==> src/rtl/shift_pkg.sv <==
// Shared types for the R-type shift execute stage: funct codes, occupancy states, buffer entry.
// SHIFT_VARIABLE_EN (optional define) enables sllv/srlv/srav support.
package shift_pkg;

  localparam int XLEN_DEF    = 32;
  localparam int RADDR_W_DEF = 5;
  localparam int SHAMT_W     = $clog2(XLEN_DEF);

  typedef enum logic [5:0] {
    F_SLL  = 6'h00,
    F_SRL  = 6'h02,
    F_SRA  = 6'h03,
    F_SLLV = 6'h04,
    F_SRLV = 6'h06,
    F_SRAV = 6'h07
  } funct_e;

  typedef enum logic [1:0] {
    EMPTY = 2'd0,
    ONE   = 2'd1,
    TWO   = 2'd2
  } occ_e;

  // Buffer slot; sized by the package defaults, which the top-level parameters default to.
  typedef struct packed {
    logic [XLEN_DEF-1:0]    result;
    logic [RADDR_W_DEF-1:0] rd;
    logic                   illegal;
  } entry_t;

  function automatic logic is_variable(input logic [5:0] funct);
    return (funct == F_SLLV) || (funct == F_SRLV) || (funct == F_SRAV);
  endfunction

endpackage

==> src/rtl/shift_core.sv <==
// Combinational shifter: (funct, amount, value) -> (result, illegal).
// Variable-amount functs are only recognised when SHIFT_VARIABLE_EN is defined.
module shift_core
  import shift_pkg::*;
#(
  parameter int XLEN = XLEN_DEF
) (
  input  logic [5:0]         funct,
  input  logic [SHAMT_W-1:0] amount,
  input  logic [XLEN-1:0]    value,
  output logic [XLEN-1:0]    result,
  output logic               illegal
);

  always_comb begin
    result  = '0;
    illegal = 1'b0;
    case (funct)
      F_SLL:   result = value << amount;
      F_SRL:   result = value >> amount;
      F_SRA:   result = $signed(value) >>> amount;
`ifdef SHIFT_VARIABLE_EN
      F_SLLV:  result = value << amount;
      F_SRLV:  result = value >> amount;
      F_SRAV:  result = $signed(value) >>> amount;
`endif
      default: illegal = 1'b1;
    endcase
  end

endmodule

==> src/rtl/shift_exec_stage.sv <==
// Execute stage for R-type shifts: shifter followed by a 2-entry in-order output buffer.
// SHIFT_VARIABLE_EN (optional define) enables sllv/srlv/srav; otherwise they are flagged illegal.
module shift_exec_stage
  import shift_pkg::*;
#(
  parameter int XLEN    = XLEN_DEF,
  parameter int RADDR_W = RADDR_W_DEF
) (
  input  logic               clk,
  input  logic               rst,
  input  logic               in_valid,
  output logic               in_ready,
  input  logic [5:0]         in_funct,
  input  logic [4:0]         in_shamt,
  input  logic [XLEN-1:0]    in_rs_val,
  input  logic [XLEN-1:0]    in_rt_val,
  input  logic [RADDR_W-1:0] in_rd,
  output logic               out_valid,
  input  logic               out_ready,
  output logic [XLEN-1:0]    out_result,
  output logic [RADDR_W-1:0] out_rd,
  output logic               out_illegal
);

  occ_e             state_reg, state_next;
  logic             in_ready_reg;
  entry_t           slot_reg  [2];
  entry_t           slot_next [2];
  entry_t           new_entry;
  logic [SHAMT_W-1:0] amount;
  logic [XLEN-1:0]  core_result;
  logic             core_illegal;
  logic             in_xfer;
  logic             out_xfer;

`ifdef SHIFT_VARIABLE_EN
  logic unused_rs_hi;
  assign unused_rs_hi = ^in_rs_val[XLEN-1:SHAMT_W];
  assign amount = is_variable(in_funct) ? in_rs_val[SHAMT_W-1:0] : in_shamt;
`else
  logic unused_rs_all;
  assign unused_rs_all = ^in_rs_val;
  assign amount = in_shamt;
`endif

  shift_core #(.XLEN(XLEN)) u_core (
    .funct   (in_funct),
    .amount  (amount),
    .value   (in_rt_val),
    .result  (core_result),
    .illegal (core_illegal)
  );

  assign new_entry = '{result: core_result, rd: in_rd, illegal: core_illegal};

  assign in_xfer  = in_valid && in_ready_reg;
  assign out_xfer = out_valid && out_ready;

  always_comb begin
    state_next = state_reg;
    case (state_reg)
      EMPTY:   if (in_xfer) state_next = ONE;
      ONE: begin
        if (in_xfer && !out_xfer)      state_next = TWO;
        else if (out_xfer && !in_xfer) state_next = EMPTY;
      end
      TWO:     if (out_xfer) state_next = ONE;
      default: state_next = EMPTY;
    endcase
  end

  // Slot 0 is always the head; slot 1 only holds data in TWO and shifts down on a pop.
  always_comb begin
    slot_next[0] = slot_reg[0];
    slot_next[1] = slot_reg[1];
    case (state_reg)
      EMPTY: if (in_xfer) slot_next[0] = new_entry;
      ONE: begin
        if (in_xfer && out_xfer) slot_next[0] = new_entry;
        else if (in_xfer)        slot_next[1] = new_entry;
      end
      TWO: if (out_xfer) slot_next[0] = slot_reg[1];
      default: ;
    endcase
  end

  always_ff @(posedge clk) begin
    if (rst) begin
      state_reg    <= EMPTY;
      in_ready_reg <= 1'b1;
      for (int i = 0; i < 2; i++) slot_reg[i] <= '0;
    end else begin
      state_reg    <= state_next;
      in_ready_reg <= (state_next != TWO);
      for (int i = 0; i < 2; i++) slot_reg[i] <= slot_next[i];
    end
  end

  assign in_ready    = in_ready_reg;
  assign out_valid   = (state_reg != EMPTY);
  assign out_result  = slot_reg[0].result;
  assign out_rd      = slot_reg[0].rd;
  assign out_illegal = slot_reg[0].illegal;

endmodule

==> config.mk <==
export PLATFORM = asap7
export DESIGN_NAME = shift_exec_stage
export DESIGN_NICKNAME = d
export VERILOG_FILES = /design/src/rtl/shift_pkg.sv /design/src/rtl/shift_core.sv /design/src/rtl/shift_exec_stage.sv
export SDC_FILE = /design/constraint.sdc
export NUM_CORES = 1
export LEC_CHECK = 0
export BUFFER_PORTS_ARGS = -buffer_cell BUFx2_ASAP7_75t_R
export CORE_MARGIN = 2
export CORE_UTILIZATION = 43
export CORNER = TC
export DETAILED_ROUTE_END_ITERATION = 10
export GPL_TIMING_DRIVEN = 0
export PLACE_DENSITY = 0.75
export SLEW_MARGIN = 40
export SYNTH_ARGS = -nofsm -noshare
export SYNTH_HDL_FRONTEND = slang
export SYNTH_SLANG_ARGS = --single-unit
==> constraint.sdc <==
# times in ps, capacitances in fF
create_clock -name clk -period 310 [get_ports clk]
set_input_delay 15.5 -clock clk [delete_from_list [all_inputs] [get_ports clk]]
set_output_delay 15.5 -clock clk [all_outputs]
set_load 3 [all_outputs]
==> results.yml <==
worst_setup_path:
  critical_path_arrival_ps: 354
  path_max_fanout: 10
  path_buf_inv: 2
  cp.required_ps: 363
  cp-start-kind: "flop"
  ff2ff_path_depth: 7
  cp.depth: 7
  endpoint_kind: "flop"
  cp_cell_sequence: "BUFx3 -> AND3x1 -> OA21x2 -> AO21x1 -> BUFx2 -> AND3x1 -> AO22x1"
  critPathKind: "flop to flop"
  worstReg2RegStart: "state_reg[1]$_SDFF_PP0_"
  cpPeakStageDelay_ps: 58
  crit_family: "compound AO/OA/AOI/OAI gates"
  r2r-end: "slot_reg[0][37]$_SDFFE_PP0P_"
  slowest_stage: "DFFHQNx1"
  crit_top_cell: "AND3x1"
  startpoint: "state_reg[1]$_SDFF_PP0_"
  r2r_slack_ps: 9
clocking:
  cts_tree: "done"
  root_buffer: "BUFx4"
  path_clk_slew_ps: 25
  htree_levels: 3
  cts.path.max_buffers: 2
  clock_latency_ps: 64
  numCtsBuffers: 9
  cts_sinks: 79
route:
  num_vias: 11800
  first_pass_iters: 4
  wl_per_cell_microns: 3.00
  drt-total-wl_microns: 4000
  via_per_inst: 8.86
  ant_nets: 0
  drtIter0Drc: 366
  post-route-drc-count: 0
run_status:
  outcome: "complete, no violations"
synth:
  ys_seq_area_share_pct: 18.9
  yosys_warnings: 1
  synth_cells: 1098
  syn_nets: 1182
  synth_area_sq_um: 122
  ys_ff_latch: 79
  netlist_top_cells_area: "DFFHQNx1, OA211x2, AO21x1, BUFx2, OR3x1"
  synth_top_area_share_pct: 18.9
  yosysTopAreaCell: "DFFHQNx1"
  syn_area_per_cell_sq_um: 0.111
  async_flop_share_pct: 0
  ys_types: 40
  yosys_most_used_dff: "DFFHQNx1"
cells_and_area:
  diodes: 0
  synthToLayoutAreaGrowth_pct: 10.9
  fin_nets: 1290
  largest_register_ffs: 76
  drive_gt1_share_pct: 45.2
  utilization_pct: 49.0
  fin_cells: 1333
  final_cell_mix: "BUFx2, OA211x2, AO21x1"
  layout_commonest_cell: "BUFx2"
  fillers: 1485
sta:
  max-slew-margin-rel_pct: 69.5
  setup-violations-final: 0
  period_share_pct: 97.1
  hold_viol: 0
  worst_slew_pin_slew_ps: 97.6
  drv_slew: 0
  fmax_mhz: 3320
  rsz0062_at_grt: "false"
  fin_crit_ps: 301
  finClkSkew_ps: 4.11
floorplanning:
  fp.dieH_microns: 20.8
  core_area_sq_um: 276
  dieArea_sq_um: 434
  io_pins: 124
  rows: 61
  die_w_microns: 20.8
  start_util_pct: 44.2
grt:
  grt_util_all_layers_pct: 10.5
  grt.overflow.total: 0
  grt_pass1_wl_microns: 5790
  grt_max_degree: 14
  grt_pass1_vias: 9973
power:
  p_per_area_nw_per_um2: 7050
  ir_drop_v: 0.00345
  leakage_nw: 122
placed_design:
  place_inst: 1305
  place_congestion: 0.691
  detailed_place_hpwl_microns: 3210
  port_buffers: 85
flow_run:
  maxCapViolations: 0
min_path:
  hold_depth: 4
  hp-start: "out_ready"
  min_path_type: "input port to flop"
  whs_endpoint: "state_reg[1]$_SDFF_PP0_"
layout make-up:
class                      instances  area [sq um]  share of cell area, %
tap                              122          3.56                   2.63
multi-input combinational        798          84.7                   62.7
clock inverter                     1         0.102                 0.0755
sequential                        79          23.0                   17.0
clock buffer                      15          2.39                   1.77
buffer                           136          10.5                   7.78
timing repair buffer              97          7.09                   5.24
inverter                          85          3.78                   2.79
synthesized netlist by cell type (all sizes together), types with 18 or more instances:
| cell type | instances |
|---|---|
| AND3 | 19 |
| OA21 | 68 |
| AOI21 | 25 |
| OR2 | 22 |
| AOI211 | 20 |
| BUF | 136 |
| OAI21 | 22 |
| NOR2 | 18 |
| OR3 | 95 |
| DFFHQN | 79 |
| AO21 | 127 |
| AND2 | 44 |
| INV | 85 |
| NAND2 | 93 |
| OA211 | 128 |
metrics by stage:
stage | hold slack (ps) | setup TNS, ps | power [mW] | area, sq um | worst slack (ps)
detailed placement | 53.2 | -379 | 0.690 | 132 | -32.7
floorplan | 34.9 | 0 | 0.618 | 122 | 5.91
CTS | 1.75 | 0 | 0.946 | 135 | 1.53
finish | 1.86 | 0 | 0.954 | 135 | 8.90
global route | 1.91 | 0 | 0.972 | 135 | 1.41
global placement | 53.0 | -336 | 0.688 | 132 | -29.9
power by group:
part	internal (mW)	switching, mW
clock	0.154	0.110
sequential	0.322	0.00814
combinational	0.157	0.201
total	0.634	0.320
routing by layer:
layer	wire length [microns]	track usage (%)	vias up
M2	1300	24.1	6155
M5	142	2.42	6
M6	3	0	0
M4	696	3.72	149
M1	-	-	4226
M7	0	0	-
M3	1860	21.0	1281
tightest hold or removal path, stage by stage:
cell and delay (ps):
BUFx2 13, BUFx2 25, OR3x1 21, INVx1 8
what timing repair did:
item	in CTS	in global routing
hold endpoints to repair	7	0
setup buffers	1	0
endpoints found under the setup margin	24	8
hold buffers	11	0
gates resized for setup	3	4
cells by family after synthesis:
family,share of synthesized area (%)
buf+inv,11.6
simple gates,24.8
compound gates,44.7
flops,18.9
worst max-delay path by stage:
stage               slack [ps]                           end
finish                       9  slot_reg[0][37]$_SDFFE_PP0P_
global route                 1  slot_reg[0][37]$_SDFFE_PP0P_
CTS                          2  slot_reg[0][19]$_SDFFE_PP0P_
detailed placement         -33   slot_reg[0][5]$_SDFFE_PP0P_
global placement           -30   slot_reg[0][5]$_SDFFE_PP0P_
floorplan                    6  slot_reg[0][10]$_SDFFE_PP0P_
Note: power is estimated with default switching activity, not from simulation.
